**src/rtl/alu_muldiv_seq.sv**
```systemverilog
// Sequential unsigned 16x16 multiply / 16/16 divide that borrows the shared core ALU once per iteration.
// Latency WIDTH+1 cycles from accepted start to done, plus one cycle per withheld grant; start is ignored while busy.
module alu_muldiv_seq #(
    parameter int         WIDTH  = 16,
    parameter logic [3:0] OP_ADD = 4'h4,
    parameter logic [3:0] OP_SUB = 4'h5
) (
    input  logic             clk,
    input  logic             reset_n,
    input  logic             start,
    input  logic             op_div,
    input  logic [WIDTH-1:0] a_in,
    input  logic [WIDTH-1:0] b_in,
    output logic             busy,
    output logic             done,
    output logic [WIDTH-1:0] result_lo,
    output logic [WIDTH-1:0] result_hi,
    output logic             div_by_zero,
    output logic             alu_req,
    input  logic             alu_gnt,
    output logic [WIDTH-1:0] alu_a,
    output logic [WIDTH-1:0] alu_b,
    output logic [3:0]       alu_operation,
    input  logic [WIDTH-1:0] alu_agg,
    input  logic             alu_c
);

    localparam int CW = $clog2(WIDTH);

    typedef enum logic [1:0] {IDLE, ITER, FIN} state_t;

    state_t           state_q, state_d;
    logic             is_div_q, is_div_d;
    logic [WIDTH-1:0] acc_q, acc_d;     // multiply: accumulator, divide: remainder
    logic [WIDTH-1:0] lo_q, lo_d;       // multiply: multiplier/product low, divide: quotient
    logic [WIDTH-1:0] m_q, m_d;         // multiplicand or divisor
    logic [CW-1:0]    count_q, count_d;
    logic [WIDTH-1:0] res_lo_q, res_lo_d;
    logic [WIDTH-1:0] res_hi_q, res_hi_d;
    logic             dbz_q, dbz_d;

    logic [WIDTH:0]   div_s;
    logic             take;
    logic             last_iter;

    assign div_s     = {acc_q, lo_q[WIDTH-1]};
    // Shifted-out remainder bit means s already exceeds any 16-bit divisor.
    assign take      = div_s[WIDTH] | ~alu_c;
    assign last_iter = (count_q == CW'(WIDTH-1));

    always_ff @(posedge clk or negedge reset_n) begin
        if (!reset_n) begin
            state_q  <= IDLE;
            is_div_q <= 1'b0;
            acc_q    <= '0;
            lo_q     <= '0;
            m_q      <= '0;
            count_q  <= '0;
            res_lo_q <= '0;
            res_hi_q <= '0;
            dbz_q    <= 1'b0;
        end else begin
            state_q  <= state_d;
            is_div_q <= is_div_d;
            acc_q    <= acc_d;
            lo_q     <= lo_d;
            m_q      <= m_d;
            count_q  <= count_d;
            res_lo_q <= res_lo_d;
            res_hi_q <= res_hi_d;
            dbz_q    <= dbz_d;
        end
    end

    always_comb begin
        state_d  = state_q;
        is_div_d = is_div_q;
        acc_d    = acc_q;
        lo_d     = lo_q;
        m_d      = m_q;
        count_d  = count_q;
        res_lo_d = res_lo_q;
        res_hi_d = res_hi_q;
        dbz_d    = dbz_q;
        case (state_q)
            IDLE: begin
                if (start) begin
                    is_div_d = op_div;
                    if (op_div && (b_in == '0)) begin
                        state_d  = FIN;
                        res_lo_d = '1;
                        res_hi_d = a_in;
                        dbz_d    = 1'b1;
                    end else begin
                        state_d = ITER;
                        acc_d   = '0;
                        lo_d    = op_div ? a_in : b_in;
                        m_d     = op_div ? b_in : a_in;
                        count_d = '0;
                        dbz_d   = 1'b0;
                    end
                end
            end
            ITER: begin
                if (alu_gnt) begin
                    count_d = count_q + CW'(1);
                    if (is_div_q) begin
                        acc_d = take ? alu_agg : div_s[WIDTH-1:0];
                        lo_d  = {lo_q[WIDTH-2:0], take};
                    end else begin
                        acc_d = {alu_c, alu_agg[WIDTH-1:1]};
                        lo_d  = {alu_agg[0], lo_q[WIDTH-1:1]};
                    end
                    if (last_iter) begin
                        state_d  = FIN;
                        res_lo_d = lo_d;
                        res_hi_d = acc_d;
                    end
                end
            end
            FIN:     state_d = IDLE;
            default: state_d = IDLE;
        endcase
    end

    always_comb begin
        busy          = 1'b0;
        done          = 1'b0;
        alu_req       = 1'b0;
        alu_a         = '0;
        alu_b         = '0;
        alu_operation = OP_ADD;
        case (state_q)
            ITER: begin
                busy    = 1'b1;
                alu_req = 1'b1;
                if (is_div_q) begin
                    alu_a         = div_s[WIDTH-1:0];
                    alu_b         = m_q;
                    alu_operation = OP_SUB;
                end else begin
                    alu_a = acc_q;
                    alu_b = lo_q[0] ? m_q : '0;
                end
            end
            FIN:     done = 1'b1;
            default: ;
        endcase
    end

    assign result_lo   = res_lo_q;
    assign result_hi   = res_hi_q;
    assign div_by_zero = dbz_q;

endmodule

```
**config.mk**
```make
export PLATFORM = asap7
export DESIGN_NAME = alu_muldiv_seq
export DESIGN_NICKNAME = d
export VERILOG_FILES = /design/src/rtl/alu_muldiv_seq.sv
export SDC_FILE = /design/constraint.sdc
export NUM_CORES = 1
export LEC_CHECK = 0
export BUFFER_PORTS_ARGS = -buffer_cell BUFx4_ASAP7_75t_R
export CORE_ASPECT_RATIO = 1.5
export CORE_MARGIN = 1.5
export CORE_UTILIZATION = 57
export CORNER = WC
export DETAILED_ROUTE_END_ITERATION = 7
export PLACE_DENSITY = 0.85
export SETUP_SLACK_MARGIN = 15.0
export SLEW_MARGIN = 20
export SYNTH_ARGS = -nofsm -noshare
export SYNTH_HDL_FRONTEND = slang
export SYNTH_SLANG_ARGS = --single-unit
```
**constraint.sdc**
```tcl
# times in ps, capacitances in fF
create_clock -name clk -period 590 [get_ports clk]
set_clock_uncertainty 10 [all_clocks]
set_input_delay 59 -clock clk [delete_from_list [all_inputs] [get_ports clk]]
set_output_delay 59 -clock clk [all_outputs]
set_load 1 [all_outputs]
```
Word-level counts from Yosys, hierarchy flattened --
Index checks and enable logic that the tools add are counted. W data, S select, Z words.
Word-level totals: register bits after elaboration 88, logic and storage cells 72
Cells by class: eq/ne operators 8, muxes and demuxes 42, bitwise logic cells 3, reduce and logical (&&, ||, !) cells 9, $add $sub $neg 1
Operator list (count):
- $mux W16 | 24
- $pmux W16 S2 | 4
- $logic_not A16 Y1 | 1
- $mux W4 | 3
- $ne A2 B2 Y1 const B | 5
- $mux W2 | 4
- $pmux W4 S2 | 1
- $reduce_and A3 Y1 | 2
- $mux W1 | 5
- $reduce_and A5 Y1 | 1
- $add A4 B1 Y4 const B | 1
- $eq A4 B4 Y1 const B | 1
- $pmux W2 S2 | 1
- $reduce_and A4 Y1 | 1
- $eq A2 B1 Y1 const B | 1
- $eq A2 B2 Y1 const B | 1
- $logic_not A2 Y1 | 1
- $not A1 Y1 | 2
- $reduce_and A2 Y1 | 1
- $reduce_bool A2 Y1 | 1
- $logic_and A1 B1 Y1 | 1
- $or A1 B1 Y1 | 1

Logic depth before layout (Yosys ltp) --
Gate-level depths: netlist of the first run.
depth after elaboration 7, gate-level depth with buffers 7, depth with buffers taken out 6

Worst setup path before layout of the first run --
OpenSTA, ideal clock, no wires.
path kind input to register, from input port b_in[3], to register res_hi_q[0], in the netlist result_hi[0], stages on the path 6, slack 140.6 ps, path buffers 1, library setup time 34.0 ps, arrival 405.3 ps, cells stage by stage OR3x1 > OR5x1 > OR5x1 > NAND2x2 > BUFx4f > OA21x2
Between the ends: longest elaborated chain between the ends 4
Ends and longest elaborated chain:
- from (decl) | RTL line 13 | input logic [WIDTH-1:0] b_in,
- $logic_not A16 Y1 | RTL line 89 | if (op_div && (b_in == '0)) begin
- $logic_and A1 B1 Y1 | RTL line 89
- $ne A2 B2 Y1 (no line)
- $reduce_and A5 Y1 (no line)
- to (signal assigned) | RTL line 70 | res_hi_q <= res_hi_d;
- to (decl) | RTL line 39 | logic [WIDTH-1:0] res_hi_q, res_hi_d;
Every way passes these cells. A chain may end at the register's enable or synchronous reset.

Worst setup path in the final report of the first run --
from register state_q[0], to output port alu_a[13]
Between the ends: longest elaborated chain between the ends 2
Ends and longest elaborated chain:
- from (decl) | RTL line 32 | state_t state_q, state_d;
- from (signal assigned) | RTL line 63 | state_q <= state_d;
- $eq A2 B1 Y1 | RTL line 133 | case (state_q)
- $mux W16 | RTL line 133
- to (decl) | RTL line 21 | output logic [WIDTH-1:0] alu_a,
Every way passes these cells.

==> qor.csv, run 1 <==
stage;metric;value;unit
drt;number of detailed-routing iterations run before antenna repair;4;
logic_synthesis;most used flip-flop cell after synthesis;DFFASRHQNx1;
clocking;clock sinks;88;
global_routing;first-pass GRT wire length;3380;um
place;pre-CTS setup slack;52.8;ps
logic_synthesis;Synth cell types;29;
logic_synthesis;Synth Area per Inst;0.130;um2
global_routing;gr ovfl total;0;
pwr;Pleak;1010;nW
clocking;H-tree Lvls;3;
drt;WL final;2190;um
floorplanning;chip height;17.9;um
logic_synthesis;Post-synth ARST share;100;%
setup_path;CP max FO;21;
sta;Worst Max-Slew Pin Slew;195;ps
setup_path;Setup CP Type;register to primary output;
sta;RSZ-0062 raised after global routing;false;
clocking;CTS tree;built;
pwr;Design Power;952;uW
place;HPWL Detailed;1670;um
sta;final hold vios;0;
sta;Max Fclk;1800;MHz
sta;Hold WS;22.6;ps
min_path;Hold Crit Class;input port to asynchronous set/reset pin;
clocking;Clock transition at path regs;41;ps
global_routing;total global-route track usage;11.3;%
logic_synthesis;largest family of logic cells by synthesized area;compound AO/OA/AOI/OAI gates;
layout;fin cells;942;
logic_synthesis;Synth Cell Area;84.2;um2
layout;fill count;801;
sta;fin crit period;556;ps
drt;final antenna-violating net count;0;
floorplanning;Core ar.;144;um2
logic_synthesis;post-synthesis simple-gate area fraction;16.9;%
clocking;Clk Latency, worst-skew pair;95;ps
run_status;outcome;finished, final reports clean;
setup_path;Worst Path Required;521;ps
floorplanning;die area;231;um2
layout;post-route cell area;103;um2
layout;share of post-route cells with drive strength above 1;38.6;%
clocking;clock buffer depth;2;
drt;drt via density;7.40;
floorplanning;starting density of the core;58.4;%
setup_path;Crit path arrival time;487;ps
setup_path;crit end category;primary output;
logic_synthesis;sequential area share after synthesis;39.6;%
sta;setup slack after layout;34.0;ps
floorplanning;I/O Pins;126;
logic_synthesis;XOR/XNOR share of the synthesized area;0;%
place;dpl cells;919;
layout;final core utilization;71.7;%
setup_path;CP startpoint kind;register;
layout;most common cell after layout, fill and taps aside;BUFx4;
drt;DRT iter0 DRCs;217;
logic_synthesis;flops & latches, synth;88;
sta;Setup-failing EPs final;0;
place;Placer Congestion;0.596;
global_routing;largest net degree at the start of global routing;69;
global_routing;number of global-route vias before repair;6316;
setup_path;worst reg-to-reg path cell count;7;
setup_path;R2R Path Start;state_q[0];
floorplanning;# rows;54;
setup_path;CP startpoint;state_q[0];
floorplanning;Horiz. Die Dim;12.9;um
drt;DR WL/cell;2.33;um
logic_synthesis;Syn Inst Count;649;
pwr;Power Density;9210;nW/um2
logic_synthesis;Ys Warns;1;
sta;setup_tns;0;ps
clocking;CTS root buffer;BUFx4;
layout;Area Growth Syn to Fin;22.8;%
drt;Residual DRC;0;
clocking;CTS Buf Count;9;
layout;Antenna Cells;0;
place;placed cell area;100;um2
sta;Tcrit/Tclk final;94.2;%
layout;most frequent cells in the layout;131 x BUFx4, 89 x TIEHIx1, 88 x DFFASRHQNx1;
sta;Rel. slew slack;39.1;%
pwr;VDD IR max;0.00374;V
logic_synthesis;adder-cell share of the synthesized area;0;%
logic_synthesis;Compound-Gate Fraction of Synth Area;33.0;%
layout;Nets;883;
job;max cap viols;0;
place;PortBufs;122;
sta;max-slew violations;0;
drt;via count;6969;
layer usage:
| layer | global-route usage [%] | wire length, um |
|---|---|---|
| M2 | 23.5 | 656 |
| M3 | 24.9 | 1170 |
| M4 | 3.01 | 275 |
| M5 | 3.52 | 87 |
| M6 | 0 | 0 |
| M7 | 0 | 0 |
layout make-up:
class,instances,area (um2),area share [%]
Inverter,74,3.28,3.17
Clock inverter,4,0.627,0.607
Tie cell,91,3.98,3.85
Multi-Input combinational cell,414,42.1,40.8
Sequential cell,88,33.4,32.3
Timing Repair Buffer,151,15.3,14.8
Clock buffer,12,1.47,1.42
Tap cell,108,3.15,3.05
path summary, 6_finish.rpt:
path / end / slack (ps)
worst min-delay path: m_q[4] / 23
worst max register to register: lo_q[15] / 71
worst min register to register: acc_q[14] / 76
max in group asynchronous: acc_q[0] / 407
worst max-delay path: alu_a[13] / 34
min in group clk: result_hi[14] / 25
Yosys cell counts, types with 4 or more instances:
cell / count / share of area (%)
AND2x2: 49 / 5.1
AND3x1: 4 / 0.42
AO21x1: 82 / 8.5
AO221x1: 16 / 2.8
AO22x1: 31 / 4.8
AOI22x1: 15 / 2.6
BUFx2: 65 / 5.6
DFFASRHQNx1: 88 / 40
INVx1: 73 / 3.8
NAND2x1: 53 / 5.5
NOR2x1: 32 / 3.3
OA211x2: 32 / 4.4
OA21x2: 66 / 8.0
OAI21x1: 5 / 0.69
OR3x1: 6 / 0.62
OR4x1: 9 / 1.1
critical path, cell delays in order (launching register included):
cell	delay (ps)
DFFASRHQNx1	95
INVx1	29
NAND2x2	46
INVx2	45
BUFx5	62
OA211x2	65
BUFx4	43
cells by family (layout without fill, tap and decap cells):
family          count (synthesis)  in the layout
buf+inv                       145            241
flops                          88             88
other cells                     2             91
compound gates                254            254
simple gates                  160            160
flip-flops by register name (all words and copies together) (netlist names):
name and flops:
result_hi 16, lo_q 16, acc_q 16, state_q 2, m_q 16, result_lo 16
div_by_zero 1, count_q 4, is_div_q 1
where the power goes:
part | total (mW) | internal, mW | switching, mW
clock | 0.0893 | 0.0396 | 0.0497
sequential | 0.299 | 0.247 | 0.0517
combinational | 0.563 | 0.309 | 0.253
total | 0.952 | 0.596 | 0.354
repair_timing:
| action | in CTS | in global routing |
|---|---|---|
| endpoints found under the hold margin | 1 | 16 |
| setup buffers | 2 | 0 |
| resized for setup | 1 | 0 |
| hold buffers | 1 | 2 |
| setup endpoints to repair | 16 | 0 |
(Power assumes the default switching activity.)
==> inputs of run 2 (changes only) <==
--- a/config.mk
+++ b/config.mk
@@ -10,6 +10,7 @@
 export CORE_MARGIN = 1.5
 export CORE_UTILIZATION = 57
 export CORNER = WC
+export CTS_CLUSTER_SIZE = 30
 export DETAILED_ROUTE_END_ITERATION = 7
 export PLACE_DENSITY = 0.85
 export SETUP_SLACK_MARGIN = 15.0
==> constraint.sdc (replaced) <==
# times in ps, capacitances in fF
create_clock -name clk -period 590 [get_ports clk]
set_clock_uncertainty 10 [all_clocks]
set_input_delay 29.5 -clock clk [delete_from_list [all_inputs] [get_ports clk]]
set_output_delay 29.5 -clock clk [all_outputs]
set_load 1 [all_outputs]
==> qor.csv, run 2 (same netlist as run 1, synthesis figures left out) <==
stage;metric;value;unit
floorplanning;starting density of the core;58.4;%
drt;DRT iter0 DRCs;324;
job;max cap viols;0;
sta;Worst Max-Slew Pin Slew;198;ps
clocking;Clock transition at path regs;42;ps
layout;Nets;896;
pwr;clock power share;10.0;%
global_routing;first-pass GRT wire length;3370;um
drt;number of detailed-routing iterations run before antenna repair;4;
setup_path;Setup CP Type;register to primary output;
sta;RSZ-0062 raised after global routing;false;
floorplanning;Core ar.;144;um2
layout;most common cell after layout, fill and taps aside;BUFx4;
sta;setup_tns;0;ps
pwr;Comb pwr share;58.6;%
pwr;VDD IR max;0.00322;V
pwr;Pleak;1010;nW
layout;final core utilization;72.4;%
global_routing;gr ovfl total;0;
floorplanning;die area;231;um2
sta;final hold vios;0;
sta;max-slew violations;0;
layout;most frequent cells in the layout;131 x BUFx4, 89 x TIEHIx1, 88 x DFFASRHQNx1;
layout;share of post-route cells with drive strength above 1;39.6;%
drt;via count;6995;
layout;fill count;753;
layout;Antenna Cells;0;
clocking;clock sinks;88;
layout;Area Growth Syn to Fin;23.9;%
clocking;CTS Buf Count;9;
clocking;H-tree Lvls;3;
sta;Rel. slew slack;38.1;%
sta;Tcrit/Tclk final;94.0;%
drt;DR WL/cell;2.29;um
drt;final antenna-violating net count;0;
drt;drt via density;7.32;
pwr;Switching Fraction;37.3;%
pwr;Reg power frac;31.4;%
drt;Residual DRC;0;
clocking;CTS root buffer;BUFx4;
floorplanning;Horiz. Die Dim;12.9;um
setup_path;crit end category;primary output;
setup_path;CP startpoint kind;register;
sta;fin crit period;555;ps
floorplanning;# rows;54;
clocking;CTS tree;built;
clocking;Clk Latency, worst-skew pair;98;ps
global_routing;total global-route track usage;11.2;%
global_routing;largest net degree at the start of global routing;63;
run_status;outcome;finished, final reports clean;
setup_path;CP max FO;16;
sta;Max Fclk;1800;MHz
drt;WL final;2190;um
floorplanning;chip height;17.9;um
global_routing;number of global-route vias before repair;6403;
sta;Setup-failing EPs final;0;
setup_path;Worst Path Required;551;ps
clocking;clock buffer depth;2;
place;HPWL Detailed;1650;um
pwr;Psw;357;uW
place;PortBufs;122;
floorplanning;I/O Pins;126;
pwr;Power Density;9180;nW/um2
place;Placer Congestion;0.587;
pwr;Pint;599;uW
min_path;Hold Crit Class;input port to register;
setup_path;Crit path arrival time;515;ps
run 2: per-stage QoR:
stage	worst slack, ps	instances	power [mW]	hold WS (ps)	instance area [um2]
after global placement	73.9	915	0.850	73.3	99.9
after global routing	15.3	955	0.990	1.49	104
final	35.4	955	0.958	4.46	104
after detailed placement	56.6	915	0.858	74.1	99.9
after CTS	38.3	955	0.956	1.82	104
after floorplan	154	738	0.702	-8.75	88.0
run 2: timing repair:
action	4_1_cts	5_1_grt
endpoints found under the hold margin	94	0
setup buffers	1	0
setup endpoints to repair	32	0
hold buffers	23	0
run 2: worst max-delay path, cell delays in order (launching register included):
cell and delay (ps):
DFFASRHQNx1 99, INVx2 35, NAND2x2 41, BUFx2 67
AO21x1 38, BUFx3 60, NOR2x1 29, BUFx4 45
run 2: metal layers:
| metal | part of all wire (%) | GRT usage (%) | wire length, um | vias up |
|---|---|---|---|---|
| M1 | - | - | - | 2503 |
| M2 | 31 | 24.0 | 686 | 3809 |
| M3 | 53 | 24.5 | 1170 | 593 |
| M4 | 11 | 2.60 | 249 | 88 |
| M5 | 3.8 | 3.28 | 84 | 2 |
| M6 | 0.091 | 0 | 2 | 0 |
| M7 | 0 | 0 | 0 | - |
run 2: cell type report:
class / instances / area (um2) / area share [%]
Sequential cell: 88 / 33.4 / 32.0
Tap cell: 108 / 3.15 / 3.02
Clock buffer: 12 / 1.53 / 1.47
Inverter: 74 / 3.30 / 3.16
Timing Repair Buffer: 164 / 16.0 / 15.3
Multi-Input combinational cell: 414 / 42.1 / 40.4
Clock inverter: 4 / 0.904 / 0.867
Tie cell: 91 / 3.98 / 3.82
run 2: power by group through the flow:
stage / sequential, mW / clock, mW / combinational (mW)
finish: 0.301 / 0.0956 / 0.561
global route: 0.305 / 0.0996 / 0.586
CTS: 0.300 / 0.0950 / 0.561
detailed placement: 0.305 / 0 / 0.554
global placement: 0.303 / 0 / 0.547
floorplan: 0.293 / 0 / 0.410
run 2: path summary, 6_finish.rpt:
check / from / to / slack (ps) / cells after the start
worst max-delay path: state_q[0] / alu_b[9] / 35 / 7
worst min-delay path: alu_agg[11] / acc_q[10] / 4 / 4
worst max register to register: state_q[0] / lo_q[0] / 69 / 7
worst min register to register: acc_q[14] / acc_q[14] / 74 / 1
max in group asynchronous: reset_n / acc_q[0] / 477 / 5
min in group asynchronous: reset_n / lo_q[15] / 16 / 5
==> inputs of run 3 (changes only) <==
--- a/config.mk
+++ b/config.mk
@@ -5,10 +5,11 @@
 export SDC_FILE = /design/constraint.sdc
 export NUM_CORES = 1
 export LEC_CHECK = 0
+export ABC_AREA = 1
 export BUFFER_PORTS_ARGS = -buffer_cell BUFx4_ASAP7_75t_R
 export CORE_ASPECT_RATIO = 1.5
 export CORE_MARGIN = 1.5
-export CORE_UTILIZATION = 57
+export CORE_UTILIZATION = 58
 export CORNER = WC
 export CTS_CLUSTER_SIZE = 30
 export DETAILED_ROUTE_END_ITERATION = 7
==> qor.csv, run 3 <==
stage;metric;value;unit
place;placed cell area;115;um2
sta;Rel. slew slack;33.5;%
layout;post-route cell area;121;um2
sta;max-slew violations;0;
drt;DR WL/cell;2.06;um
sta;final hold vios;0;
setup_path;CP delay by family, top;buffers and inverters;
drt;DRT iter0 DRCs;111;
logic_synthesis;Synth Area per Inst;0.124;um2
layout;register area;33.4;um2
drt;routed wl M3;1240;um
logic_synthesis;Synth area leader;DFFASRHQNx1;
global_routing;gr ovfl total;0;
run_status;outcome;finished, final reports clean;
sta;Max Fclk;1820;MHz
pwr;clock power share;8.6;%
clocking;CTS root buffer;BUFx4;
clocking;CTS tree;built;
floorplanning;# rows;58;
logic_synthesis;post-synth top area share;33.5;%
logic_synthesis;Post-synth top cells;135 x OAI21x1, 124 x INVx1, 111 x NAND2x1;
setup_path;most used cell, CP;OA21x2;
logic_synthesis;XOR/XNOR share of the synthesized area;0;%
logic_synthesis;most used flip-flop cell after synthesis;DFFASRHQNx1;
layout;Nets;1080;
layout;Area Growth Syn to Fin;21.4;%
setup_path;CP max FO;20;
setup_path;crit-path cells;INVx2 > NOR2x2 > BUFx2 > OA21x2 > OA21x2 > BUFx4;
drt;number of detailed-routing iterations run before antenna repair;6;
global_routing;largest net degree at the start of global routing;50;
drt;via count;7648;
pwr;Power Density;8510;nW/um2
clocking;clock sinks;88;
logic_synthesis;Ys Warns;1;
drt;WL final;2370;um
global_routing;number of global-route vias before repair;7101;
logic_synthesis;Synth cell types;28;
setup_path;CP startpoint kind;register;
floorplanning;chip height;19.0;um
logic_synthesis;post-synthesis simple-gate area fraction;28.6;%
logic_synthesis;Post-synth ARST share;100;%
layout;fill count;887;
drt;final antenna-violating net count;0;
clocking;CTS Buf Count;9;
logic_synthesis;largest family of logic cells by synthesized area;simple AND/OR/NAND/NOR gates;
logic_synthesis;ranking of synthesized cells by area;DFFASRHQNx1 34%, OAI21x1 16%, NAND2x1 9.8%;
sta;Tcrit/Tclk final;93.0;%
global_routing;GR peak layer;M3;
place;PortBufs;122;
global_routing;global-route track usage on M2;23.6;%
setup_path;Crit path arrival time;509;ps
setup_path;Worst Path Required;551;ps
clocking;Clk Latency, worst-skew pair;100;ps
layout;share of post-route cells with drive strength above 1;26.6;%
global_routing;first-pass GRT wire length;3700;um
sta;Setup-failing EPs final;0;
layout;most common cell after layout, fill and taps aside;OAI21x1;
pwr;Psw;496;uW
logic_synthesis;flops & latches, synth;88;
setup_path;Setup CP Type;register to primary output;
setup_path;CP max stage delay;124;ps
layout;Antenna Cells;0;
logic_synthesis;adder-cell share of the synthesized area;0;%
sta;fin crit period;549;ps
setup_path;crit end category;primary output;
place;Placer Congestion;0.562;
floorplanning;I/O Pins;126;
pwr;Switching Fraction;48.3;%
sta;Worst Max-Slew Pin Slew;213;ps
setup_path;CP Buf/Inv Count;3;
pwr;Comb pwr share;67.2;%
clocking;H-tree Lvls;3;
layout;most frequent cells in the layout;135 x OAI21x1, 131 x BUFx4, 123 x INVx1;
clocking;Clock transition at path regs;46;ps
pwr;Pint;531;uW
job;max cap viols;0;
place;HPWL Detailed;1750;um
sta;setup_tns;0;ps
floorplanning;starting density of the core;59.7;%
drt;M4 WL post-DR;311;um
pwr;Pleak;1180;nW
logic_synthesis;sequential area share after synthesis;33.5;%
sta;RSZ-0062 raised after global routing;false;
pwr;Reg power frac;24.2;%
clocking;clock buffer depth;2;
layout;footprint of the multi-input gates;54.3;um2
floorplanning;die area;261;um2
floorplanning;Horiz. Die Dim;13.7;um
logic_synthesis;count leader, synth;OAI21x1;
pwr;VDD IR max;0.00421;V
drt;Residual DRC;0;
clocking;Setup Fix Bufs, Post-CTS;0;
min_path;Hold Crit Class;input port to register;
logic_synthesis;Syn Inst Count;805;
logic_synthesis;Synth Cell Area;99.5;um2
global_routing;total global-route track usage;11.0;%
drt;drt via density;6.67;
global_routing;M4 Use GR;3.13;%
drt;wl on M2;749;um
logic_synthesis;Compound-Gate Fraction of Synth Area;26.0;%
setup_path;critical path's slowest cell;DFFASRHQNx1;
global_routing;M3 Use GR;23.8;%
floorplanning;Core ar.;167;um2
-- run 3: cell types whose count changed after synthesis, moves of 36 or more --
cell,delta
AND2x2,-43
AO21x1,-49
INVx1,+51
NAND2x1,+58
NAND3x1,+36
OAI21x1,+130
-- run 3: worst min-delay path: cells and delay by family --
kind,cells,cell delay (ps)
AOI/OAI and AO/OA,1,14
buffers and inverters,2,56
and+or+nand+nor,2,43
-- run 3: timing repair --
item / CTS / global route
hold buffers: 39 / 0
endpoints found under the hold margin: 89 / 0
setup endpoints to repair: 6 / 6
-- run 3: path summary, 6_finish.rpt --
check,startpoint,to,cells after the start,slack (ps)
worst max-delay path,state_q[1],alu_a[15],6,41
worst min-delay path,a_in[0],result_hi[0],5,4
max in group asynchronous,reset_n,count_q[0],5,464
min in group asynchronous,reset_n,acc_q[9],5,28
worst max register to register,state_q[1],lo_q[13],8,68
worst min register to register,result_hi[7],result_hi[7],3,83
-- run 3: final cells by class --
type                            instances  area share [%]
Inverter                              130            4.87
Multi-Input combinational cell        522            45.0
Timing Repair Buffer                  184            14.5
Clock inverter                          7            1.20
Sequential cell                        88            27.6
Clock buffer                            9           0.761
Tap cell                              116            2.80
Tie cell                               91            3.30
-- run 3: cell families after synthesis --
| kind of cell | Yosys count |
|---|---|
| buf+inv | 193 |
| compound gates | 236 |
| other cells | 2 |
| flops | 88 |
| simple gates | 286 |
-- run 3: power groups by stage --
stage | combinational [mW] | sequential, mW | clock, mW
after detailed placement | 0.684 | 0.253 | 0
final | 0.691 | 0.249 | 0.0885
after global routing | 0.724 | 0.252 | 0.0925
after CTS | 0.691 | 0.249 | 0.0881
after floorplan | 0.566 | 0.247 | 0
after global placement | 0.679 | 0.253 | 0
-- run 3: layer usage --
| metal | share of wire [%] | vias to the layer above |
|---|---|---|
| M2 | 32 | 4103 |
| M4 | 13 | 66 |
| M1 | - | 2903 |
| M7 | 0 | - |
| M5 | 2.6 | 0 |
| M3 | 53 | 576 |
| M6 | 0 | 0 |
-- run 3: through the flow --
| step | total power, mW | util (%) | cells | worst slack, ps | hold slack, ps |
|---|---|---|---|---|---|
| 6_report | 1.03 | 72.5 | 1147 | 41.0 | 3.95 |
| 5_1_grt | 1.07 | 72.5 | 1147 | 21.2 | 0.193 |
| 4_1_cts | 1.03 | 72.5 | 1147 | 20.2 | 0.458 |
| 3_5_place_dp | 0.938 | 69.3 | 1092 | 83.7 | 74.6 |
| 3_3_place_gp | 0.931 | 69.3 | 1092 | 94.9 | 74.5 |
| 2_1_floorplan | 0.813 | - | 894 | 156 | -8.75 |
